The PDK used here is ASAP7 with modified .lib files: the timing, capacitance and power values were changed, while the .lef, .gds and wire RC files are unchanged. All results below are for the modified .lib, and differ from what the original PDK gives.

`src/rtl/text_console_pkg.sv`:
```
// Shared definitions for the text console: FSM states, control codes,
// tram word field layout and a helper that packs one character cell.
package text_console_pkg;

  typedef enum logic [1:0] {
    ST_IDLE   = 2'd0,
    ST_CLEAR  = 2'd1,
    ST_SCROLL = 2'd2
  } state_t;

  // Control codes understood by the console
  localparam logic [7:0] CH_BS    = 8'h08;
  localparam logic [7:0] CH_LF    = 8'h0A;
  localparam logic [7:0] CH_FF    = 8'h0C;
  localparam logic [7:0] CH_CR    = 8'h0D;
  localparam logic [7:0] CH_SPACE = 8'h20;

  // Field positions inside a tram word (same layout textmode reads)
  localparam int GLYPH_LSB = 0;
  localparam int FG_LSB    = 8;
  localparam int BG_LSB    = 12;

  function automatic logic is_printable(input logic [7:0] c);
    return (c >= 8'h20) && (c <= 8'h7E);
  endfunction

  // Low 16 bits of a tram word: {bg, fg, glyph}
  function automatic logic [15:0] cell_word(input logic [7:0] glyph,
                                            input logic [3:0] fg,
                                            input logic [3:0] bg);
    logic [15:0] w;
    w = '0;
    w[GLYPH_LSB +: 8] = glyph;
    w[FG_LSB +: 4]    = fg;
    w[BG_LSB +: 4]    = bg;
    return w;
  endfunction

endpackage

```
`src/rtl/text_console_addr_wrap_add.sv`:
```
// Modular address add: y = (a + b) mod DEPTH, valid when a, b < DEPTH,
// so a single conditional subtract is enough.
module addr_wrap_add #(
  parameter int ADDRW = 11,
  parameter int DEPTH = 2016
) (
  input  logic [ADDRW-1:0] a,
  input  logic [ADDRW-1:0] b,
  output logic [ADDRW-1:0] y
);

  logic [ADDRW:0] sum;

  // Add with one extra bit, then fold back into 0..DEPTH-1
  always_comb begin
    sum = {1'b0, a} + {1'b0, b};
    if (sum >= (ADDRW+1)'(DEPTH)) begin
      y = ADDRW'(sum - (ADDRW+1)'(DEPTH));
    end else begin
      y = sum[ADDRW-1:0];
    end
  end

endmodule

```
`src/rtl/text_console.sv`:
```
// Character-stream console owning the tram write port: cursor handling,
// control codes, line wrap, and hardware scrolling by moving scroll_offs
// and blanking the recycled top line.
//
// Handshake: a byte is taken on a rising edge where in_valid && in_ready;
// in_ready is high only in IDLE, and in_data/in_fg/in_bg are don't-care
// whenever in_valid is low.
module text_console
  import text_console_pkg::*;
#(
  parameter int         ADDRW          = 11,
  parameter int         WORD           = 32,
  parameter int         HRES           = 84,
  parameter int         VRES           = 24,
  parameter logic [3:0] DEF_FG         = 4'hF,
  parameter logic [3:0] DEF_BG         = 4'h0,
  parameter logic       CLEAR_ON_RESET = 1'b1
) (
  input  logic             clk_sys,
  input  logic             rst_sys,
  input  logic [7:0]       in_data,
  input  logic [3:0]       in_fg,
  input  logic [3:0]       in_bg,
  input  logic             in_valid,
  output logic             in_ready,
  output logic [3:0]       tram_we,
  output logic [ADDRW-1:0] tram_addr,
  output logic [WORD-1:0]  tram_din,
  output logic [ADDRW-1:0] scroll_offs,
  output logic [ADDRW-1:0] cursor_x,
  output logic [ADDRW-1:0] cursor_y,
  output logic             busy,
  output logic [1:0]       dbg_state
);

  localparam int DEPTH = HRES * VRES;

  localparam logic [ADDRW-1:0] ONE     = ADDRW'(1);
  localparam logic [ADDRW-1:0] H_A     = ADDRW'(HRES);
  localparam logic [ADDRW-1:0] LAST_X  = ADDRW'(HRES - 1);
  localparam logic [ADDRW-1:0] LAST_Y  = ADDRW'(VRES - 1);
  localparam logic [ADDRW-1:0] DEPTH_A = ADDRW'(DEPTH);

  state_t           state, state_n;
  logic [ADDRW-1:0] line_base, line_base_n;
  logic [ADDRW-1:0] cnt, cnt_n;
  logic [3:0]       fill_fg, fill_fg_n;
  logic [3:0]       fill_bg, fill_bg_n;
  logic [ADDRW-1:0] cursor_x_n, cursor_y_n, scroll_offs_n;
  logic [3:0]       we_n;
  logic [ADDRW-1:0] addr_n;
  logic [WORD-1:0]  din_n;
  logic             ready_n, busy_n;
  logic             accept, do_newline;

  // Adder operands and results
  logic [ADDRW-1:0] x_sel, cell_addr, line_next, scroll_next, fill_addr;

  // Backspace writes at the column it moves back to
  always_comb begin
    x_sel = (in_data == CH_BS) ? (cursor_x - ONE) : cursor_x;
  end

  addr_wrap_add #(.ADDRW(ADDRW), .DEPTH(DEPTH)) u_cell (
    .a(line_base), .b(x_sel), .y(cell_addr));

  addr_wrap_add #(.ADDRW(ADDRW), .DEPTH(DEPTH)) u_line (
    .a(line_base), .b(H_A), .y(line_next));

  addr_wrap_add #(.ADDRW(ADDRW), .DEPTH(DEPTH)) u_scroll (
    .a(scroll_offs), .b(H_A), .y(scroll_next));

  addr_wrap_add #(.ADDRW(ADDRW), .DEPTH(DEPTH)) u_fill (
    .a(scroll_offs), .b(cnt), .y(fill_addr));

  assign dbg_state = state;

  // Next-state and next-output decode for the IDLE/CLEAR/SCROLL machine
  always_comb begin
    state_n       = state;
    line_base_n   = line_base;
    cnt_n         = cnt;
    fill_fg_n     = fill_fg;
    fill_bg_n     = fill_bg;
    cursor_x_n    = cursor_x;
    cursor_y_n    = cursor_y;
    scroll_offs_n = scroll_offs;
    we_n          = 4'b0000;
    addr_n        = tram_addr;
    din_n         = tram_din;
    accept        = in_valid && in_ready;
    do_newline    = 1'b0;

    case (state)
      ST_IDLE: begin
        if (accept) begin
          if (is_printable(in_data)) begin
            we_n   = 4'b1111;
            addr_n = cell_addr;
            din_n  = {{(WORD-16){1'b0}}, cell_word(in_data, in_fg, in_bg)};
            if (cursor_x == LAST_X) begin
              do_newline = 1'b1;
            end else begin
              cursor_x_n = cursor_x + ONE;
            end
          end else begin
            case (in_data)
              CH_LF: do_newline = 1'b1;
              CH_CR: cursor_x_n = '0;
              CH_BS: begin
                if (cursor_x != '0) begin
                  cursor_x_n = cursor_x - ONE;
                  we_n       = 4'b1111;
                  addr_n     = cell_addr;
                  din_n      = {{(WORD-16){1'b0}}, cell_word(CH_SPACE, in_fg, in_bg)};
                end
              end
              CH_FF: begin
                state_n   = ST_CLEAR;
                cnt_n     = '0;
                fill_fg_n = in_fg;
                fill_bg_n = in_bg;
              end
              default: ;
            endcase
          end

          // Line feed or wrap: step down, or recycle the top line
          if (do_newline) begin
            cursor_x_n = '0;
            if (cursor_y != LAST_Y) begin
              cursor_y_n  = cursor_y + ONE;
              line_base_n = line_next;
            end else begin
              state_n   = ST_SCROLL;
              cnt_n     = '0;
              fill_fg_n = in_fg;
              fill_bg_n = in_bg;
            end
          end
        end
      end

      ST_SCROLL: begin
        if (cnt == H_A) begin
          // Old top line becomes the new bottom (cursor) line
          state_n       = ST_IDLE;
          scroll_offs_n = scroll_next;
          line_base_n   = scroll_offs;
        end else begin
          we_n   = 4'b1111;
          addr_n = fill_addr;
          din_n  = {{(WORD-16){1'b0}}, cell_word(CH_SPACE, fill_fg, fill_bg)};
          cnt_n  = cnt + ONE;
        end
      end

      ST_CLEAR: begin
        if (cnt == DEPTH_A) begin
          state_n       = ST_IDLE;
          scroll_offs_n = '0;
          line_base_n   = '0;
          cursor_x_n    = '0;
          cursor_y_n    = '0;
        end else begin
          we_n   = 4'b1111;
          addr_n = cnt;
          din_n  = {{(WORD-16){1'b0}}, cell_word(CH_SPACE, fill_fg, fill_bg)};
          cnt_n  = cnt + ONE;
        end
      end

      default: state_n = ST_IDLE;
    endcase

    ready_n = (state_n == ST_IDLE);
    busy_n  = (state_n != ST_IDLE);
  end

  // State and all registered outputs; reset wins over everything
  always_ff @(posedge clk_sys) begin
    if (rst_sys) begin
      state       <= CLEAR_ON_RESET ? ST_CLEAR : ST_IDLE;
      line_base   <= '0;
      cnt         <= '0;
      fill_fg     <= DEF_FG;
      fill_bg     <= DEF_BG;
      cursor_x    <= '0;
      cursor_y    <= '0;
      scroll_offs <= '0;
      tram_we     <= 4'b0000;
      tram_addr   <= '0;
      tram_din    <= '0;
      in_ready    <= ~CLEAR_ON_RESET;
      busy        <= CLEAR_ON_RESET;
    end else begin
      state       <= state_n;
      line_base   <= line_base_n;
      cnt         <= cnt_n;
      fill_fg     <= fill_fg_n;
      fill_bg     <= fill_bg_n;
      cursor_x    <= cursor_x_n;
      cursor_y    <= cursor_y_n;
      scroll_offs <= scroll_offs_n;
      tram_we     <= we_n;
      tram_addr   <= addr_n;
      tram_din    <= din_n;
      in_ready    <= ready_n;
      busy        <= busy_n;
    end
  end

endmodule
```
`config.mk`:
```
export PLATFORM = asap7
export DESIGN_NAME = text_console
export DESIGN_NICKNAME = d
export VERILOG_FILES = /design/src/rtl/text_console_pkg.sv /design/src/rtl/text_console_addr_wrap_add.sv /design/src/rtl/text_console.sv
export SDC_FILE = /design/constraint.sdc
export NUM_CORES = 1
export LEC_CHECK = 0
export BC_NLDM_LIB_FILES = /design/modified/asap7sc7p5t_AO_RVT_FF_nldm_211120.lib /design/modified/asap7sc7p5t_INVBUF_RVT_FF_nldm_220122.lib /design/modified/asap7sc7p5t_OA_RVT_FF_nldm_211120.lib /design/modified/asap7sc7p5t_SIMPLE_RVT_FF_nldm_211120.lib /design/modified/asap7sc7p5t_SEQ_RVT_FF_nldm_220123.lib
export BUFFER_PORTS_ARGS = -buffer_cell BUFx3_ASAP7_75t_R
export CORE_MARGIN = 1
export CORE_UTILIZATION = 40
export CORNER = BC
export DETAILED_ROUTE_END_ITERATION = 16
export GPL_ROUTABILITY_DRIVEN = 0
export PLACE_DENSITY_LB_ADDON = 0.08
export SETUP_SLACK_MARGIN = 40.0
export SLEW_MARGIN = 20
export SYNTH_ARGS = -nofsm -noshare
export SYNTH_HDL_FRONTEND = slang
export SYNTH_SLANG_ARGS = --single-unit
```
`constraint.sdc`:
```
# times in ps, capacitances in fF
create_clock -name clk_sys -period 965 [get_ports clk_sys]
set_input_delay 289.5 -clock clk_sys [delete_from_list [all_inputs] [get_ports clk_sys]]
set_output_delay 289.5 -clock clk_sys [all_outputs]
set_load 2 [all_outputs]
```
`asap7_excerpts/config.mk`:
```
# Excerpt of asap7/config.mk
# The design's config.mk overrides what is set with ?=.
export DONT_USE_CELLS          = *x1p*_ASAP7* *xp*_ASAP7*
export DONT_USE_CELLS          += SDF* ICG*
export IO_PLACER_H             ?= M4
export IO_PLACER_V             ?= M5
export PLACE_DENSITY ?= 0.60
export MIN_ROUTING_LAYER       ?= M2
export MIN_CLK_ROUTING_LAYER   ?= M4
export MAX_ROUTING_LAYER       ?= M7
```
`asap7_excerpts/tech.lef`:
```
# Excerpt of asap7/lef/asap7_tech_1x_201209.lef
LAYER M1
  TYPE ROUTING ;
  DIRECTION VERTICAL ;
  PITCH 0.036 ;
  WIDTH 0.018 ;
END M1
LAYER M2
  TYPE ROUTING ;
  DIRECTION HORIZONTAL ;
  WIDTH 0.018 ;
  PITCH 0.045 0.036 ;
END M2
LAYER M3
  TYPE ROUTING ;
  DIRECTION VERTICAL ;
  PITCH 0.036 ;
  WIDTH 0.018 ;
END M3
LAYER M4
  TYPE ROUTING ;
  DIRECTION HORIZONTAL ;
  PITCH 0.048 ;
  WIDTH 0.024 ;
END M4
LAYER M5
  TYPE ROUTING ;
  DIRECTION VERTICAL ;
  PITCH 0.048 ;
  WIDTH 0.024 ;
END M5
LAYER M6
  TYPE ROUTING ;
  DIRECTION HORIZONTAL ;
  PITCH 0.064 ;
  WIDTH 0.032 ;
END M6
LAYER M7
  TYPE ROUTING ;
  DIRECTION VERTICAL ;
  PITCH 0.064 ;
  WIDTH 0.032 ;
  TYPE ROUTING ;
  DIRECTION VERTICAL ;
END M7
# Excerpt of asap7/lef/asap7sc7p5t_28_R_1x_220121a.lef
SITE asap7sc7p5t
  CLASS CORE ;
  SIZE 0.054 BY 0.270 ;
END asap7sc7p5t
```
`asap7_excerpts/setRC.tcl`:
```
# Excerpt of asap7/setRC.tcl
# kohm/um and fF/um, for estimates until the routed wires are extracted.
set_layer_rc -layer M2 -resistance 4.62311E-02 -capacitance 1.84542E-01
set_layer_rc -layer M3 -resistance 3.63251E-02 -capacitance 1.53955E-01
set_layer_rc -layer M4 -resistance 2.03083E-02 -capacitance 1.89434E-01
set_layer_rc -layer M5 -resistance 1.93005E-02 -capacitance 1.71593E-01
set_layer_rc -layer M6 -resistance 1.18619E-02 -capacitance 1.76146E-01
set_layer_rc -layer M7 -resistance 1.25311E-02 -capacitance 1.47030E-01
set_wire_rc -signal -resistance 3.23151E-02 -capacitance 1.73323E-01
set_wire_rc -clock -resistance 5.13971E-02 -capacitance 1.44549E-01
```
`asap7_excerpts/modified/cells.lib`:
```
/* modified .lib: these are not the original PDK's values */
/* Excerpt of the modified library that the flow read. Cells: for some kinds of gate, the type with
   the most total area after synthesis (run 1). It also covers part of the worst setup path after
   synthesis (run 1). Delay tables are given for some arcs of that path, cut to the rows and columns
   near its slews and loads. Where several tables fit an arc's edges, the slowest sets its delay;
   tables that set no delay on this path are left out. Further tables are examples, with their first
   few index points only. Units and nominal conditions, the same in each file, are given once.
   Everything else is left out. */
/* /design/modified/asap7sc7p5t_AO_RVT_FF_nldm_211120.lib (modified) */
library (asap7sc7p5t_AO_RVT_FF_nldm_211120) {
  delay_model : table_lookup;
  capacitive_load_unit (1,ff);
  leakage_power_unit : "1pW";
  time_unit : "1ps";
  voltage_unit : "1V";
  input_threshold_pct_fall : 50;
  input_threshold_pct_rise : 50;
  nom_voltage : 0.77;
  output_threshold_pct_fall : 50;
  output_threshold_pct_rise : 50;
  slew_lower_threshold_pct_fall : 10;
  slew_lower_threshold_pct_rise : 10;
  slew_upper_threshold_pct_fall : 90;
  slew_upper_threshold_pct_rise : 90;
  lu_table_template (delay_template_7x7_x1) {
    variable_1 : input_net_transition;
    variable_2 : total_output_net_capacitance;
  }
  cell (AO21x1_ASAP7_75t_R) {
    area : 0.08748;
    leakage_power () {
      value : 61.5113;
    }
    pin (Y) {
      direction : output;
      function : "(A1 * A2) + (B)";
      timing () {
        related_pin : "A1";
        timing_sense : positive_unate;
        timing_type : combinational;
        cell_rise (delay_template_7x7_x1) {
          index_1 ("10, 20, 40");
          index_2 ("0.72, 1.44");
          values ( \
            "14.1044, 16.5374", \
            "15.6567, 18.1341", \
            "17.8067, 20.3153" \
          );
        }
      }
    }
    pin (A1) {
      direction : input;
      capacitance : 0.558007;
    }
    pin (A2) {
      direction : input;
      capacitance : 0.570756;
    }
    pin (B) {
      direction : input;
      capacitance : 0.571017;
    }
  }
}
/* /design/modified/asap7sc7p5t_INVBUF_RVT_FF_nldm_220122.lib (modified) */
library (asap7sc7p5t_INVBUF_RVT_FF_nldm_211120) {
  lu_table_template (delay_template_7x7_x1) {
    variable_1 : input_net_transition;
    variable_2 : total_output_net_capacitance;
  }
  power_lut_template (power_template_7x7_x1) {
    variable_1 : input_transition_time;
    variable_2 : total_output_net_capacitance;
  }
  cell (BUFx2_ASAP7_75t_R) {
    area : 0.0729;
    leakage_power () {
      value : 69.5829;
    }
    pin (Y) {
      direction : output;
      function : "A";
      internal_power () {
        related_pin : "A";
        rise_power (power_template_7x7_x1) {
          index_1 ("5, 10");
          index_2 ("1.44, 2.88");
          values ( \
            "0.25685, 0.268571", \
            "0.249162, 0.259368" \
          );
        }
      }
    }
    pin (A) {
      direction : input;
      capacitance : 0.623205;
    }
  }
  cell (BUFx6f_ASAP7_75t_R) {
    area : 0.1458;
    pin (Y) {
      direction : output;
      function : "A";
      timing () {
        related_pin : "A";
        timing_sense : positive_unate;
        timing_type : combinational;
        cell_fall (delay_template_7x7_x1) {
          index_1 ("5, 10, 20, 40, 80");
          index_2 ("2.88, 5.76, 11.52");
          values ( \
            "12.7117, 14.4894, 17.4767", \
            "14.568, 16.3327, 19.3421", \
            "17.9203, 19.7123, 22.6666", \
            "22.7316, 24.6231, 27.7143", \
            "29.4805, 31.5373, 34.8618" \
          );
        }
      }
    }
    pin (A) {
      direction : input;
      capacitance : 1.43981;
    }
  }
  cell (INVx1_ASAP7_75t_R) {
    area : 0.04374;
    leakage_power () {
      value : 26.4191;
    }
    pin (Y) {
      direction : output;
      function : "!A";
      timing () {
        related_pin : "A";
        timing_sense : negative_unate;
        timing_type : combinational;
        cell_rise (delay_template_7x7_x1) {
          index_1 ("5, 10");
          index_2 ("0.72, 1.44");
          values ( \
            "6.28063, 8.66876", \
            "8.06795, 10.7023" \
          );
        }
      }
    }
    pin (A) {
      direction : input;
      capacitance : 0.806785;
    }
  }
}
/* /design/modified/asap7sc7p5t_OA_RVT_FF_nldm_211120.lib (modified) */
library (asap7sc7p5t_OA_RVT_FF_nldm_211120) {
  lu_table_template (delay_template_7x7_x1) {
    variable_1 : input_net_transition;
    variable_2 : total_output_net_capacitance;
  }
  power_lut_template (power_template_7x7_x1) {
    variable_1 : input_transition_time;
    variable_2 : total_output_net_capacitance;
  }
  cell (OA21x2_ASAP7_75t_R) {
    area : 0.10206;
    leakage_power () {
      value : 88.7947;
    }
    pin (Y) {
      direction : output;
      function : "(A1 * B) + (A2 * B)";
      timing () {
        related_pin : "A1";
        timing_sense : positive_unate;
        timing_type : combinational;
        cell_fall (delay_template_7x7_x1) {
          index_1 ("20, 40");
          index_2 ("2.88, 5.76");
          values ( \
            "23.8639, 28.1588", \
            "27.5982, 32.0287" \
          );
        }
      }
      internal_power () {
        related_pin : "B";
        when : "(!A1 * A2)";
        rise_power (power_template_7x7_x1) {
          index_1 ("5, 10");
          index_2 ("1.44, 2.88, 5.76");
          values ( \
            "0.254265, 0.266032, 0.279144", \
            "0.247356, 0.258342, 0.272151" \
          );
        }
      }
    }
    pin (A1) {
      direction : input;
      capacitance : 0.686376;
    }
    pin (A2) {
      direction : input;
      capacitance : 0.719824;
    }
    pin (B) {
      direction : input;
      capacitance : 0.706316;
    }
  }
}
/* /design/modified/asap7sc7p5t_SIMPLE_RVT_FF_nldm_211120.lib (modified) */
library (asap7sc7p5t_SIMPLE_RVT_FF_nldm_250407) {
  lu_table_template (delay_template_7x7) {
    variable_1 : input_net_transition;
    variable_2 : total_output_net_capacitance;
  }
  cell (AND2x2_ASAP7_75t_R) {
    area : 0.08748;
    cell_leakage_power : 77.6811;
    leakage_power () {
      value : 77.6811;
    }
    pin (Y) {
      direction : output;
      function : "(A * B)";
      timing () {
        related_pin : "B";
        timing_sense : positive_unate;
        timing_type : combinational;
        cell_rise (delay_template_7x7) {
          index_1 ("80, 160, 320");
          index_2 ("1.44, 2.88, 5.76");
          values ( \
            "35.091, 38.4923, 44.303", \
            "42.2707, 45.9582, 51.9182", \
            "50.2223, 54.425, 60.8694" \
          );
        }
      }
    }
    pin (A) {
      direction : input;
      capacitance : 0.712564;
    }
    pin (B) {
      direction : input;
      capacitance : 0.727034;
    }
  }
  cell (FAx1_ASAP7_75t_R) {
    area : 0.20412;
    pin (CON) {
      direction : output;
      function : "(!A * !B) + (!A * !CI) + (!B * !CI)";
      timing () {
        related_pin : "B";
        timing_sense : negative_unate;
        timing_type : combinational;
        when : "(!A * CI)";
        cell_rise (delay_template_7x7) {
          index_1 ("20, 40");
          index_2 ("1.44, 2.88, 5.76");
          values ( \
            "40.9874, 54.4218, 80.7493", \
            "51.4981, 65.4744, 91.8949" \
          );
        }
      }
    }
    pin (SN) {
      direction : output;
      function : "(A * B * !CI) + (A * !B * CI) + (!A * B * CI) + (!A * !B * !CI)";
    }
    pin (A) {
      direction : input;
      capacitance : 2.30891;
    }
    pin (B) {
      direction : input;
      capacitance : 2.53344;
    }
    pin (CI) {
      direction : input;
      capacitance : 1.86596;
    }
  }
  cell (MAJx2_ASAP7_75t_R) {
    area : 0.13122;
    cell_leakage_power : 160.183;
    leakage_power () {
      value : 160.183;
    }
    pin (Y) {
      direction : output;
      function : "(A * B) + (A * C) + (B * C)";
    }
    pin (A) {
      direction : input;
      capacitance : 0.745901;
    }
    pin (B) {
      direction : input;
      capacitance : 1.41329;
    }
    pin (C) {
      direction : input;
      capacitance : 1.21708;
    }
  }
  cell (NAND2x1_ASAP7_75t_R) {
    area : 0.08748;
    cell_leakage_power : 65.7205;
    leakage_power () {
      value : 65.7205;
    }
    pin (Y) {
      direction : output;
      function : "(!A) + (!B)";
      timing () {
        related_pin : "A";
        timing_sense : negative_unate;
        timing_type : combinational;
        cell_rise (delay_template_7x7) {
          index_1 ("5, 10");
          index_2 ("0.72, 1.44, 2.88");
          values ( \
            "9.77122, 12.2941, 17.1981", \
            "11.8364, 14.3743, 19.3118" \
          );
        }
      }
    }
    pin (A) {
      direction : input;
      capacitance : 1.42425;
    }
    pin (B) {
      direction : input;
      capacitance : 1.42633;
    }
  }
  cell (NOR2x1_ASAP7_75t_R) {
    area : 0.08748;
    cell_leakage_power : 46.7904;
    leakage_power () {
      value : 46.7904;
    }
    pin (Y) {
      direction : output;
      function : "(!A * !B)";
      timing () {
        related_pin : "A";
        timing_sense : negative_unate;
        timing_type : combinational;
        cell_rise (delay_template_7x7) {
          index_1 ("20, 40, 80");
          index_2 ("0.72, 1.44, 2.88, 5.76");
          values ( \
            "13.6572, 16.9726, 22.8584, 33.4085", \
            "16.6672, 20.7466, 27.7883, 39.8001", \
            "20.1695, 25.6259, 34.5787, 49.2011" \
          );
        }
      }
    }
    pin (A) {
      direction : input;
      capacitance : 1.3618;
    }
    pin (B) {
      direction : input;
      capacitance : 1.38024;
    }
  }
  cell (OR3x1_ASAP7_75t_R) {
    area : 0.08748;
    cell_leakage_power : 45.8682;
    leakage_power () {
      value : 45.8682;
    }
    pin (Y) {
      direction : output;
      function : "(A) + (B) + (C)";
      timing () {
        related_pin : "C";
        timing_sense : positive_unate;
        timing_type : combinational;
        cell_fall (delay_template_7x7) {
          index_1 ("20, 40");
          index_2 ("0.72, 1.44");
          values ( \
            "39.7567, 44.3033", \
            "44.2976, 48.9943" \
          );
        }
      }
    }
    pin (A) {
      direction : input;
      capacitance : 0.908636;
    }
    pin (B) {
      direction : input;
      capacitance : 0.85233;
    }
    pin (C) {
      direction : input;
      capacitance : 0.898313;
    }
  }
  cell (TIEHIx1_ASAP7_75t_R) {
    area : 0.04374;
    cell_leakage_power : 0.553501;
    leakage_power () {
      value : 0.553501;
    }
    pin (H) {
      direction : output;
      function : "1";
    }
  }
  cell (XNOR2x2_ASAP7_75t_R) {
    area : 0.16038;
    cell_leakage_power : 100.337;
    leakage_power () {
      value : 100.337;
    }
    pin (Y) {
      direction : output;
      function : "(A * B) + (!A * !B)";
    }
    pin (A) {
      direction : input;
      capacitance : 1.40691;
    }
    pin (B) {
      direction : input;
      capacitance : 1.31864;
    }
  }
  cell (XOR2x2_ASAP7_75t_R) {
    area : 0.16038;
    pin (Y) {
      direction : output;
      function : "(A * !B) + (!A * B)";
      timing () {
        related_pin : "B";
        timing_sense : non_unate;
        timing_type : combinational;
        cell_rise (delay_template_7x7) {
          index_1 ("10, 20");
          index_2 ("1.44, 2.88");
          values ( \
            "49.5146, 54.6347", \
            "55.287, 60.4026" \
          );
        }
      }
    }
    pin (A) {
      direction : input;
      capacitance : 1.29457;
    }
    pin (B) {
      direction : input;
      capacitance : 1.40626;
    }
  }
}
/* /design/modified/asap7sc7p5t_SEQ_RVT_FF_nldm_220123.lib (modified) */
library (asap7sc7p5t_SEQ_RVT_FF_nldm_220123) {
  lu_table_template (delay_template_7x7) {
    variable_1 : input_net_transition;
    variable_2 : total_output_net_capacitance;
  }
  power_lut_template (passive_power_template_7x1) {
    variable_1 : input_transition_time;
  }
  cell (DFFHQNx1_ASAP7_75t_R) {
    area : 0.2916;
    leakage_power () {
      value : 158.233;
    }
    pin (QN) {
      direction : output;
      function : "IQN";
      timing () {
        related_pin : "CLK";
        timing_sense : non_unate;
        timing_type : rising_edge;
        cell_rise (delay_template_7x7) {
          index_1 ("5, 10");
          index_2 ("0.72, 1.44, 2.88");
          values ( \
            "50.6324, 55.6293, 63.7993", \
            "52.9917, 57.929, 66.1083" \
          );
        }
      }
    }
    pin (CLK) {
      direction : input;
      capacitance : 0.50113;
      internal_power () {
        when : "(!D * !QN)";
        fall_power (passive_power_template_7x1) {
          index_1 ("5, 10");
          values ( \
            "1.146, 1.13675" \
          );
        }
      }
    }
    pin (D) {
      direction : input;
      capacitance : 0.596496;
    }
    ff (IQN,IQNN) {
      clocked_on : "CLK";
      next_state : "!D";
    }
  }
}
```
Results with the modified .lib:
# After elaboration in Yosys (flattened, before gate mapping)
# Index checks and enable logic that the tools add are counted.
[totals]
mem_count = 0
output_inout_bits = 84
inputBits = 19
ff_bits = 114
latch_bits = 0
mem_bits_ro = 0
ramBits = 0
[classes]
bitwise_logic = 0
multipliers = 0
shift = 0
n_lt_le_gt_ge = 6
n_reduce_logical = 16
div = 0
eq_ne = 22
muxes = 74
add_sub_neg = 12
[ops]
columns = ["operator", "n"]
rows = [
  ["11-bit two-way mux", 32],
  ["32-bit two-way mux", 6],
  ["11-bit one-hot mux with 3 select lines", 3],
  ["32-bit one-hot mux with 3 select lines", 1],
  ["11-bit one-hot mux with 2 select lines", 4],
  ["4-bit two-way mux", 14],
  ["12-bit by 11-bit >= comparator with 1-bit output (second input constant)", 4],
  ["11-bit subtractor (second input constant)", 4],
  ["11-bit by 1-bit adder with 11-bit output (second input constant)", 3],
  ["8-bit by 4-bit == test with 1-bit output (second input constant)", 4],
  ["11-bit by 11-bit adder with 12-bit output", 2],
  ["11-bit by 7-bit adder with 12-bit output (second input constant)", 2],
  ["11-bit by 7-bit == test with 1-bit output (second input constant)", 2],
  ["6-bit AND reduction", 3],
  ["2-bit two-way mux", 7],
  ["2-bit inequality test (second input constant)", 7],
  ["4-bit one-hot mux with 3 select lines", 1],
  ["11-bit == test (second input constant)", 1],
  ["11-bit by 5-bit inequality test with 1-bit output (second input constant)", 1],
  ["11-bit nonzero test", 1],
  ["11-bit by 1-bit subtractor with 11-bit output (second input constant)", 1],
  ["8-bit by 6-bit >= comparator with 1-bit output (second input constant)", 1],
  ["8-bit by 7-bit less-or-equal comparator with 1-bit output (second input constant)", 1],
  ["3-bit inequality test (second input constant)", 2],
  ["15 further kinds", 23],
]

# Logic depth before layout (Yosys ltp)
# Gate-level depths: netlist (run 1).
[logic_depth]
depth_word = 10
ltp_mapped = 18

# By module
# Synthesis (run 1) repeated with hierarchy kept, for this count alone.
[unflattened]
hier_cells = 1267
hier_area_um2 = 144.765
[by_module_without_submodules]
columns = ["module", "seq_area_each_um2", "cells_each", "area_each_um2", "instances"]
rows = [
  ["text_console", 27.410, 807, 92.627, 1],
  ["addr_wrap_add", 0.000, 115, 13.035, 4],
]

# Worst setup path before layout (run 1)
# OpenSTA, ideal clock, no wires.
[synth_path]
path_kind = "input-to-reg"
start = "input in_data[7]"
end = "register tram_addr[5]"
path_slack_ps = -44.0
cell_stages = 17
t_arrival_ps = 986.2
cell_sequence = "BUFx6f > OR4x1 > OR5x2 > BUFx6f > BUFx3 > NOR2x1 > XNOR2x2 > FAx1 > AND2x2 > OR3x1 > AO21x1 > XNOR2x2 > OR4x1 > OR3x1 > OA21x2 > XOR2x2 > AO21x1"
[synth_between]
elab_chain_cells = 10
[synth_rtl]
columns = ["element", "line_no", "text"]
rows = [
  ["start, declared", "text_console.sv:21", "input logic [7:0] in_data,"],
  ["8-bit by 4-bit == test with 1-bit output", "text_console.sv:61, text_console.sv:107", ""],
  ["11-bit two-way mux", "text_console.sv:61", "x_sel = (in_data == CH_BS) ? (cursor_x - ONE) : cursor_x;"],
  ["11-bit by 11-bit adder with 12-bit output", "text_console_addr_wrap_add.sv:16", "sum = {1'b0, a} + {1'b0, b};"],
  ["11-bit subtractor or 12-bit by 11-bit >= comparator with 1-bit output (tied branches)", "text_console_addr_wrap_add.sv:18, text_console_addr_wrap_add.sv:17", ""],
  ["11-bit two-way mux", "text_console_addr_wrap_add.sv:17", "if (sum >= (ADDRW+1)'(DEPTH)) begin"],
  ["11-bit two-way mux", "text_console.sv:111", "if (cursor_x != '0) begin"],
  ["11-bit two-way mux", "text_console.sv:107", "case (in_data)"],
  ["11-bit two-way mux", "text_console.sv:97", "if (is_printable(in_data)) begin"],
  ["11-bit two-way mux", "text_console.sv:96", "if (accept) begin"],
  ["11-bit one-hot mux with 3 select lines", "text_console.sv:94", "case (state)"],
  ["end signal, assigned", "text_console.sv:206", "tram_addr <= addr_n;"],
  ["end, declared", "text_console.sv:27", "output logic [ADDRW-1:0] tram_addr,"],
]
# Parallel ways exist; a longest one is shown, timed or not. The select of a mux whose other input is x is not followed.
# A chain may end at the register's enable or synchronous reset.

# Final worst setup path (run 1)
[layout_path]
start = "input in_data[6]"
end = "register tram_addr[5]"
# Same word-level chain as after synthesis.

# The excerpt's cells in the synthesized netlist (run 1)
[synth_cells_by_type]
columns = ["cell", "n", "area_um2"]
rows = [
  ["DFFHQNx1", 90, 26.244],
  ["OA21x2", 71, 7.246],
  ["BUFx2", 90, 6.561],
  ["XNOR2x2", 38, 6.094],
  ["AO21x1", 61, 5.336],
  ["OR3x1", 60, 5.249],
  ["NAND2x1", 58, 5.074],
  ["INVx1", 107, 4.680],
  ["NOR2x1", 46, 4.024],
  ["AND2x2", 32, 2.799],
  ["XOR2x2", 12, 1.925],
  ["MAJx2", 8, 1.050],
  ["FAx1", 3, 0.612],
  ["BUFx6f", 2, 0.292],
  ["TIEHIx1", 1, 0.044],
  ["other types (28)", 273, 32.659],
  ["all cells", 952, 109.889],
]

# Cell delays on the worst setup path before layout (run 1)
# OpenSTA, ideal clock, no wires.
[synth_launch]
path_kind = "input-to-reg"
port_arrival_ps = 289.5
[synth_path_arcs]
columns = ["cell", "pins", "edge_in_out", "in_slew_ps", "output_load_fF", "cell_delay_ps"]
rows = [
  ["BUFx6f", "A -> Y", "fall -> fall", 0.0, 5.72, 12.6],
  ["OR4x1", "C -> Y", "fall -> fall", 9.0, 0.78, 46.2],
  ["OR5x2", "E -> Y", "fall -> fall", 18.3, 6.15, 90.3],
  ["BUFx6f", "A -> Y", "fall -> fall", 47.4, 10.99, 28.8],
  ["BUFx3", "A -> Y", "fall -> fall", 15.3, 11.66, 26.9],
  ["NOR2x1", "A -> Y", "fall -> rise", 24.3, 2.57, 22.6],
  ["XNOR2x2", "B -> Y", "rise -> fall", 43.1, 2.53, 63.5],
  ["FAx1", "B -> CON", "fall -> rise", 23.2, 3.48, 61.7],
  ["AND2x2", "B -> Y", "rise -> rise", 100.3, 0.88, 35.6],
  ["OR3x1", "C -> Y", "rise -> rise", 12.3, 1.37, 26.5],
  ["AO21x1", "A1 -> Y", "rise -> rise", 19.1, 1.32, 17.6],
  ["XNOR2x2", "B -> Y", "rise -> fall", 12.4, 3.49, 57.9],
  ["OR4x1", "C -> Y", "fall -> fall", 26.6, 3.00, 65.2],
  ["OR3x1", "C -> Y", "fall -> fall", 38.6, 1.26, 47.5],
  ["OA21x2", "A1 -> Y", "fall -> fall", 21.1, 5.58, 28.1],
  ["XOR2x2", "B -> Y", "fall -> rise", 19.2, 0.56, 51.7],
  ["AO21x1", "A1 -> Y", "rise -> rise", 13.0, 0.60, 14.1],
]
[synth_capture]
t_arrival_ps = 986.2
required_time_ps = 942.2
path_slack_ps = -44.0

Results with the modified .lib:
==> metrics.json, run 1 <==
{
  "route.detailed.vias_per_inst": 7.75,
  "finalSetupViolCount": 0,
  "internal-power_w": 0.000265,
  "dp_cells": 1091,
  "maxCapViolCount": 0,
  "drt_iter0_markers": 253,
  "end_kind": "register",
  "groute.usage.overall_pct": 9.30,
  "min_delay_path_depth": 1,
  "layout-drive-gt1-share_pct": 35.0,
  "status": "finished, final reports clean",
  "antenna_cells_inserted": 0,
  "drv_slew": 0,
  "port_buffers": 83,
  "power_switching_w": 0.0000788,
  "worstSetupStartpointType": "primary input",
  "std_cell_rows": 61,
  "worstHoldStart": "tram_din[15]",
  "clk_latency_ps": 59,
  "clock_power_share_pct": 29.3,
  "power-per-cell-area_nw_per_um2": 2920,
  "remaining_drc_errors": 0,
  "worst_setup_hold_path_clk_slew_ps": 31,
  "finalClockSkew_ps": 6.29,
  "synthToLayoutAreaGrowth_pct": 7.13,
  "nFillCells": 1489,
  "place_ws_ps": 4.25,
  "grt_remaining_overflow": 0,
  "drt_pre_antenna_iters": 3,
  "clock_buffers_created_by_tritoncts": 9,
  "ant_nets": 0,
  "synth_top_area_cell": "DFFHQNx1",
  "route.vias.total": 8577,
  "path_max_fanout": 5,
  "final_core_utilization_pct": 43.3,
  "final_worst_path_period_need_ps": 895,
  "comb_power_share_pct": 6.1,
  "p_leak_nw": 67.2,
  "critical_path_required_ps": 1010,
  "ctsLongestPathBuffers": 2,
  "worst_r2r_endpoint": "tram_addr[5]",
  "synth_top_area_share_pct": 23.9,
  "total_power_w": 0.000344,
  "reg2reg_setup_slack_ps": 222,
  "mostFrequentLayoutCell": "INVx1",
  "route.detailed.wl_per_inst_um": 2.41,
  "cts_tree": "done",
  "ys.warnings.count": 1,
  "post_cts_resize_count": 0,
  "clock-root-buffer": "BUFx4",
  "instances_no_fill": 1107,
  "synthDistinctLibCells": 43,
  "route.m3.wl_um": 1310,
  "m2Wirelength_um": 1140,
  "netlist_instances": 952,
  "worst_r2r_path_depth": 14,
  "vdd_drop_max_mv": 1.28,
  "setup_slack_ps": 70.5,
  "synth.yosys.seq_area_share_pct": 23.9,
  "core_region_area_um2": 272,
  "netlist_area_um2": 110,
  "relSlewSlack_pct": 35.2,
  "detailroute.wirelength.m4_um": 145,
  "grt_pass1_vias": 7892,
  "min_path_type": "register to register",
  "worstHoldEndpoint": "tram_din[15]",
  "fraction_of_registers_with_async_set_or_reset_after_synthesis_pct": 0,
  "pin_count_of_the_biggest_net_entering_global_routing": 42,
  "grt_pass1_wl_um": 4130,
  "post_cts_setup_bufs": 0,
  "final_nets": 1002,
  "clock_tree.htree_level_count": 3,
  "number_of_clock_sinks": 90,
  "detail_route.wirelength_um": 2670,
  "worst-setup-path-type": "primary input to register",
  "layout.cells.most_common_list": "INVx1 (107), DFFHQNx1 (90), BUFx3 (90)",
  "layout_worst_path_cycle_share_pct": 92.7,
  "dieArea_um2": 345,
  "die_w_um": 18.6,
  "final_hold_viol_count": 0,
  "die_height_um": 18.6,
  "place_hpwl_um": 1960,
  "rsz0062_at_grt": "false",
  "starting_utilization_of_the_core_area_pct": 40.4,
  "synth-main-ff-cell": "DFFHQNx1",
  "cp-startpoint": "in_data[6]",
  "fmaxAchievable_ghz": 1.12,
  "synth.ff_latch_count": 90,
  "synth.top_cells.by_area": "DFFHQNx1 (24%), OA21x2 (6.6%), BUFx2 (6.0%)",
  "io_pins": 103,
  "regToRegStartpoint": "cursor_x[1]",
  "critPathArrivalTime_ps": 940,
  "fraction_of_power_consumed_by_sequential_logic_pct": 64.6,
  "netSwitchingFraction_pct": 22.9,
  "post_cts_hold_buffer_count": 0,
  "postSynthAreaPerCell_um2": 0.115,
  "worst_slew_pin_slew_ps": 208
}
==> power groups by stage <==
stage	sequential, W	clock [W]	combinational, W
after global placement	0.000231	0	0.0000209
after floorplan	0.000230	0	0.0000171
after CTS	0.000222	0.000102	0.0000209
after detailed placement	0.000231	0	0.0000208
final	0.000222	0.000101	0.0000208
after global routing	0.000222	0.000106	0.0000218
==> per-layer routing <==
layer | GRT usage, % | share of wire [%] | up-vias
M7 | 0 | 0 | -
M4 | 1.57 | 5.4 | 93
M6 | 0 | 0 | 0
M5 | 2.05 | 2.7 | 0
M3 | 19.1 | 49 | 349
M1 | - | - | 3336
M2 | 22.4 | 43 | 4799
==> worst max path at each step <==
stage / end / slack (ps)
detailed placement: tram_addr[5] / 4
global placement: tram_addr[5] / 6
CTS: tram_addr[5] / 73
floorplan: tram_addr[5] / -6
finish: tram_addr[5] / 70
global route: tram_addr[5] / 56
==> sequential cells by signal, summed over array words and instances (netlist names) <==
register     cells
tram_din        15
cnt             11
cursor_x        11
cursor_y        11
tram_addr       11
line_base        9
scroll_offs      9
fill_bg          4
fill_fg          4
dbg_state        2
busy             1
in_ready         1
tram_we          1
==> layout make-up <==
cell class,instances,area (µm²),area share (%)
multi-input cells,660,72.0,61.2
flip-flops and latches,90,26.2,22.3
repair buffers,91,8.02,6.81
inverters,107,4.68,3.98
well taps,122,3.56,3.02
clock inverters,7,1.39,1.18
clock buffers,9,0.919,0.780
tie cells,21,0.919,0.780
==> critical path, stage by stage <==
cell     delay (ps)
BUFx3            15
OR4x1            48
OR5x2            74
NOR2x2           21
XNOR2x2          63
FAx1             63
OA211x2          38
OR3x1            30
AO21x1           19
XNOR2x2          60
OR4x1            66
OR3x1            53
OA21x2           30
XOR2x2           51
AO21x1           15
==> synthesized netlist by cell type, drive strengths merged (24+ instances only) <==
cell    number
AND2        32
AND3        31
AO21        61
BUF         93
DFFHQN      90
INV        107
NAND2       58
NOR2        46
OA21        71
OA211       45
OR3         61
OR4         24
XNOR2       39
==> through the flow <==
step / hold slack [ps] / setup TNS [ps] / cell area, µm²
global placement: 56.1 / 0 / 115
global route: 60.0 / 0 / 118
CTS: 58.6 / 0 / 118
floorplan: 54.6 / -5.91 / 111
finish: 58.3 / 0 / 118
detailed placement: 56.0 / 0 / 115
==> cells by family after synthesis <==
| family | after synthesis | synth area share, % |
|---|---|---|
| AO/OA/AOI/OAI | 287 | 30.2 |
| XOR/XNOR | 51 | 7.46 |
| adder cells (fa/ha/maj) | 11 | 1.51 |
| buffers and inverters | 200 | 10.6 |
| flip-flops | 90 | 23.9 |
| other | 2 | 0.0796 |
| AND/OR/NAND/NOR | 311 | 26.3 |
Note: power is estimated with default switching activity, not from simulation.
==> run 2, diff against run 1 <==
--- a/config.mk
+++ b/config.mk
@@ -8,7 +8,7 @@
 export BC_NLDM_LIB_FILES = /design/modified/asap7sc7p5t_AO_RVT_FF_nldm_211120.lib /design/modified/asap7sc7p5t_INVBUF_RVT_FF_nldm_220122.lib /design/modified/asap7sc7p5t_OA_RVT_FF_nldm_211120.lib /design/modified/asap7sc7p5t_SIMPLE_RVT_FF_nldm_211120.lib /design/modified/asap7sc7p5t_SEQ_RVT_FF_nldm_220123.lib
 export BUFFER_PORTS_ARGS = -buffer_cell BUFx3_ASAP7_75t_R
 export CORE_MARGIN = 1
-export CORE_UTILIZATION = 40
+export CORE_UTILIZATION = 38
 export CORNER = BC
 export DETAILED_ROUTE_END_ITERATION = 16
 export GPL_ROUTABILITY_DRIVEN = 0
@@ -17,4 +17,6 @@
 export SLEW_MARGIN = 20
 export SYNTH_ARGS = -nofsm -noshare
 export SYNTH_HDL_FRONTEND = slang
+export SYNTH_HIERARCHICAL = 1
+export SYNTH_MINIMUM_KEEP_SIZE = 0
 export SYNTH_SLANG_ARGS = --single-unit
Results with the modified .lib:
==> metrics.json, run 2 <==
{
  "largest_register_ffs": 15,
  "cp-startpoint": "in_data[4]",
  "starting_utilization_of_the_core_area_pct": 38.8,
  "synth.cells.most_frequent": "INVx1 (140), NAND2x1 (97), DFFHQNx1 (94)",
  "post_cts_hold_buffer_count": 0,
  "worst_setup_hold_path_clk_slew_ps": 24,
  "cts_tree": "done",
  "die_height_um": 21.5,
  "antenna_cells_inserted": 0,
  "port_buffers": 85,
  "die_w_um": 21.5,
  "nFillCells": 2076,
  "clock_buffers_created_by_tritoncts": 9,
  "ctsLongestPathBuffers": 2,
  "reg2reg_setup_slack_ps": 225,
  "path_max_fanout": 4,
  "synth.yosys.seq_area_share_pct": 18.9,
  "fin_tns_setup_ps": 0,
  "maxCapViolCount": 0,
  "total_power_w": 0.000376,
  "std_cell_rows": 71,
  "clock-root-buffer": "BUFx4",
  "synthMostInstantiatedCell": "INVx1",
  "grt_pass1_vias": 10620,
  "grt_remaining_overflow": 0,
  "comb_power_share_pct": 13.4,
  "finalClockSkew_ps": 4.74,
  "layout-drive-gt1-share_pct": 36.1,
  "layout_worst_path_cycle_share_pct": 97.2,
  "ys.warnings.count": 36,
  "remaining_drc_errors": 0,
  "clk_latency_ps": 59,
  "place_hpwl_um": 2630,
  "drt_pre_antenna_iters": 4,
  "layout.cells.most_common_list": "INVx1 (140), BUFx3 (136), NAND2x1 (97)",
  "end_kind": "register",
  "synthDistinctLibCells": 47,
  "worstHoldStart": "line_base[7]",
  "final_hold_viol_count": 0,
  "synth.ff_latch_count": 94,
  "drv_slew": 0,
  "power_switching_w": 0.0000882,
  "io_pins": 103,
  "largest-register": "tram_din",
  "detailroute.wirelength.m4_um": 241,
  "pin_count_of_the_biggest_net_entering_global_routing": 46,
  "route.detailed.vias_per_inst": 7.23,
  "critPathArrivalTime_ps": 978,
  "route.m3.wl_um": 1670,
  "m2Wirelength_um": 1500,
  "worst_r2r_endpoint": "tram_addr[6]",
  "final_core_utilization_pct": 43.1,
  "relSlewSlack_pct": 47.2,
  "worst_slew_pin_slew_ps": 169,
  "critical_path_required_ps": 1005,
  "dieArea_um2": 463,
  "synth.top_cells.by_area": "DFFHQNx1 (19%), NAND2x1 (5.9%), AO21x1 (5.6%)",
  "dp_cells": 1554,
  "clock_power_share_pct": 25.0,
  "synth_top_area_share_pct": 18.9,
  "regToRegStartpoint": "cursor_x[1]",
  "internal-power_w": 0.000287,
  "p_leak_nw": 94.9,
  "route.detailed.wl_per_inst_um": 2.20,
  "detail_route.wirelength_um": 3460,
  "postSynthAreaPerCell_um2": 0.114,
  "synth_top_area_cell": "DFFHQNx1",
  "mostFrequentLayoutCell": "INVx1",
  "worstHoldEndpoint": "line_base[7]",
  "synthToLayoutAreaGrowth_pct": 10.9,
  "netSwitchingFraction_pct": 23.5,
  "worstSetupStartpointType": "primary input",
  "grt_pass1_wl_um": 5400,
  "rsz0062_at_grt": "true",
  "route.vias.total": 11384,
  "netlist_area_um2": 145,
  "number_of_clock_sinks": 94,
  "final_nets": 1451,
  "min_path_type": "register to register",
  "instances_no_fill": 1575,
  "status": "finished, final reports clean",
  "clock_tree.htree_level_count": 3,
  "groute.usage.overall_pct": 9.05,
  "fmaxAchievable_ghz": 1.07,
  "synth-main-ff-cell": "DFFHQNx1",
  "worst-setup-path-type": "primary input to register",
  "min_delay_path_depth": 2,
  "final_worst_path_period_need_ps": 938,
  "fraction_of_registers_with_async_set_or_reset_after_synthesis_pct": 0,
  "netlist_instances": 1267,
  "drt_iter0_markers": 266,
  "worst_r2r_path_depth": 15,
  "core_region_area_um2": 373,
  "power-per-cell-area_nw_per_um2": 2340,
  "ant_nets": 0,
  "finalSetupViolCount": 0,
  "vdd_drop_max_mv": 0.968,
  "fraction_of_power_consumed_by_sequential_logic_pct": 61.6
}
[run 2: cell count changes after synthesis, sizes merged, moves of 13 or more]
cell   before  now
OR2        23   62
OA21       71   54
AO21       61   92
AOI21      22   35
AND2       32   62
XNOR2      39   56
NAND2      58   97
XOR2       12   29
INV       107  142
MAJ         8   28
NOR2       46   66
[run 2: worst max-delay path, stage by stage]
cell     delay [ps]
BUFx6f           10
OR4x2            60
OR5x1            67
BUFx3            27
BUFx6f           17
OR3x1            37
XNOR2x2          51
NOR2x1           15
OR3x1            51
OA21x2           24
XNOR2x1          33
OR5x1            68
OR4x1            66
AO21x1           25
XOR2x2           47
INVx1            11
OA211x2          25
OR3x1            41
AOI21x1          10
[run 2: metrics by stage]
| stage | setup slack [ps] | instance area [µm²] | hold WS (ps) |
|---|---|---|---|
| after floorplan | -105 | 149 | 62.6 |
| after detailed placement | -44.4 | 158 | 64.5 |
| final | 27.2 | 161 | 65.7 |
| after global routing | 14.6 | 161 | 68.4 |
| after global placement | -40.3 | 158 | 63.8 |
| after CTS | 30.5 | 160 | 65.7 |
[run 2: kinds of logic (layout without fill, tap and decap cells)]
kind of cell / Yosys count / in the layout / share of synthesized area [%]
buf+inv: 234 / 299 / 9.19
other cells: 2 / 103 / 0.0604
flops: 94 / 94 / 18.9
fa+ha+maj: 32 / 32 / 3.10
simple gates: 444 / 444 / 27.9
xor+xnor: 85 / 85 / 9.58
compound gates: 376 / 376 / 31.2
[run 2: how the worst max path moves through the flow]
| stage | endpoint | cells past startpoint |
|---|---|---|
| after detailed placement | tram_addr[6] | 18 |
| after global placement | tram_addr[6] | 18 |
| after floorplan | tram_addr[6] | 18 |
| after CTS | tram_addr[6] | 19 |
| after global routing | tram_addr[5] | 19 |
| final | tram_addr[6] | 19 |
[run 2: area by class of cell]
class / instances / area (µm²) / area share (%)
timing repair buffer: 141 / 12.6 / 7.84
inverter: 142 / 6.24 / 3.89
multi-input combinational: 937 / 104 / 64.8
clock inverter: 6 / 0.583 / 0.363
tap: 142 / 4.14 / 2.58
tie: 103 / 4.51 / 2.81
sequential: 94 / 27.4 / 17.1
clock buffer: 10 / 0.991 / 0.617
[run 2: routing by layer]
| metal | vias up | track usage (%) | part of all wire, % |
|---|---|---|---|
| M1 | 4614 | - | - |
| M2 | 6298 | 21.6 | 43 |
| M3 | 421 | 18.2 | 48 |
| M4 | 51 | 3.01 | 7.0 |
| M5 | 0 | 1.09 | 1.2 |
| M6 | 0 | 0 | 0 |
| M7 | - | 0 | 0 |
[run 2: repair_timing]
action                                  in CTS  in global routing
gates resized for setup                      5                  4
endpoints found under the setup margin       3                  4
pin swaps                                   16                  6
setup buffers                                4                  1
[run 2: power groups by stage]
stage	Clock (W)	Combinational [W]	Sequential, W
floorplan	0	0.0000453	0.000240
global placement	0	0.0000498	0.000241
detailed placement	0	0.0000499	0.000241
CTS	0.0000964	0.0000502	0.000231
global route	0.000101	0.0000526	0.000232
finish	0.0000938	0.0000504	0.000231
==> run 3, diff against run 2 <==
==> constraint.sdc (replaced) <==
# times in ps, capacitances in fF
create_clock -name clk_sys -period 985 [get_ports clk_sys]
set_input_delay 147.75 -clock clk_sys [delete_from_list [all_inputs] [get_ports clk_sys]]
set_output_delay 147.75 -clock clk_sys [all_outputs]
set_load 2 [all_outputs]
Results with the modified .lib:
==> metrics.json, run 3 (synthesized netlist as in run 2, its figures left out) <==
{
  "comb_power_share_pct": 13.1,
  "route.m3.wl_um": 1630,
  "final_worst_path_period_need_ps": 871,
  "multiInputGateArea_um2": 104,
  "starting_utilization_of_the_core_area_pct": 38.8,
  "worst_slew_pin_slew_ps": 251,
  "place_ws_ps": 59.0,
  "path_max_fanout": 18,
  "layout-drive-gt1-share_pct": 33.7,
  "port_buffers": 85,
  "fraction_of_power_consumed_by_sequential_logic_pct": 61.7,
  "setup_slack_ps": 114,
  "post_cts_hold_buffer_count": 0,
  "grt_remaining_overflow": 0,
  "die_height_um": 21.5,
  "worstSetupStartpointType": "primary input",
  "mostFrequentLayoutCell": "INVx1",
  "post_cts_setup_bufs": 0,
  "clk_latency_ps": 60,
  "synthToLayoutAreaGrowth_pct": 7.68,
  "maxCapViolCount": 0,
  "std_cell_rows": 71,
  "dieArea_um2": 463,
  "rsz0062_at_grt": "false",
  "regToRegStartpoint": "cursor_x[1]",
  "endpoint_of_the_most_critical_setup_path": "tram_addr[6]",
  "power_switching_w": 0.0000871,
  "internal-power_w": 0.000280,
  "fmaxAchievable_ghz": 1.15,
  "route.detailed.wl_per_inst_um": 2.26,
  "ctsLongestPathBuffers": 2,
  "clock_tree.htree_level_count": 3,
  "area.sequential_um2": 27.4,
  "worst_r2r_endpoint": "tram_addr[6]",
  "remaining_drc_errors": 0,
  "layout.cells.most_common_list": "INVx1 (140), NAND2x1 (97), DFFHQNx1 (93)",
  "detailroute.wirelength.m4_um": 219,
  "critPathArrivalTime_ps": 912,
  "end_kind": "register",
  "status": "finished, final reports clean",
  "final_hold_viol_count": 0,
  "route.detailed.vias_per_inst": 7.45,
  "m2Wirelength_um": 1550,
  "io_pins": 103,
  "drv_slew": 0,
  "largest-register": "tram_din",
  "drt_iter0_markers": 254,
  "core_region_area_um2": 373,
  "finalClockSkew_ps": 6.48,
  "place_hpwl_um": 2570,
  "reg2reg_setup_slack_ps": 210,
  "fin_tns_setup_ps": 0,
  "pin_count_of_the_biggest_net_entering_global_routing": 49,
  "grt_pass1_wl_um": 5330,
  "worst-setup-path-type": "primary input to register",
  "grt_pass1_vias": 10174,
  "clock_power_share_pct": 25.2,
  "p_leak_nw": 89.5,
  "cts_tree": "done",
  "critical_path_required_ps": 1026,
  "cp-startpoint": "in_data[4]",
  "worst_setup_hold_path_clk_slew_ps": 24,
  "min_path_type": "register to register",
  "final_nets": 1402,
  "finalSetupViolCount": 0,
  "clock-root-buffer": "BUFx4",
  "largest_register_ffs": 15,
  "detail_route.wirelength_um": 3450,
  "relSlewSlack_pct": 21.7,
  "power-per-cell-area_nw_per_um2": 2360,
  "antenna_cells_inserted": 0,
  "drt_pre_antenna_iters": 4,
  "post_cts_resize_count": 0,
  "nFillCells": 2046,
  "netSwitchingFraction_pct": 23.7,
  "groute.usage.overall_pct": 8.97,
  "worst_r2r_path_depth": 15,
  "route.vias.total": 11364,
  "ant_nets": 0,
  "layout_worst_path_cycle_share_pct": 88.4,
  "die_w_um": 21.5,
  "number_of_clock_sinks": 94,
  "total_power_w": 0.000367,
  "clock_buffers_created_by_tritoncts": 9,
  "vdd_drop_max_mv": 0.814
}
-- run 3: final cells by class --
type                            count  share of cell area, %
Timing Repair Buffer               92                   5.16
Tap cell                          142                   2.66
Sequential cell                    94                   17.6
Tie cell                          103                   2.89
Multi-Input combinational cell    937                   66.7
Clock buffer                       10                  0.636
Clock inverter                      6                  0.365
Inverter                          142                   4.00
-- run 3: worst min-delay path by stage --
stage              endpoint  depth (start not counted)    startpoint  slack (ps)
5_1_grt        line_base[3]                          2  line_base[3]          68
3_5_place_dp   line_base[3]                          2  line_base[3]          64
3_3_place_gp   line_base[1]                          2  line_base[1]          64
4_1_cts        line_base[3]                          2  line_base[3]          65
6_report       line_base[3]                          2  line_base[3]          65
2_1_floorplan  line_base[0]                          2  line_base[0]          63
-- run 3: worst max-delay path: stages --
cell and delay [ps]:
BUFx3 13, OR4x2 74, OR5x1 97, BUFx3 45, OR3x1 52, XNOR2x2 55, XOR2x2 70, AND3x1 29
AO21x1 19, XNOR2x2 68, OR4x1 70, AO21x1 25, XOR2x2 49, INVx1 11, OA211x2 25, OR3x1 41
AOI21x1 12
-- run 3: power groups by stage --
stage / Sequential, W / Clock (W) / Combinational (W)
after global routing: 0.000227 / 0.0000989 / 0.0000502
final: 0.000227 / 0.0000924 / 0.0000481
after floorplan: 0.000235 / 0 / 0.0000444
after CTS: 0.000227 / 0.0000942 / 0.0000479
after global placement: 0.000236 / 0 / 0.0000478
after detailed placement: 0.000236 / 0 / 0.0000479
-- run 3: routing by layer --
layer | global-route usage, % | part of all wire [%] | vias up
M7 | 0 | 0 | -
M6 | 0 | 0 | 0
M5 | 1.62 | 1.5 | 0
M4 | 2.23 | 6.3 | 60
M3 | 17.3 | 47 | 454
M2 | 22.4 | 45 | 6335
M1 | - | - | 4515
-- run 3: per-stage QoR --
stage                     cell area [µm²]  utilization (%)  hold slack (ps)  cells
after floorplan                       149                -             62.6   1368
after global placement                154             41.4             64.0   1510
after detailed placement              154             41.4             63.9   1510
after CTS                             156             41.8             64.8   1526
after global routing                  156             41.8             68.3   1526
final                                 156             41.8             65.0   1526
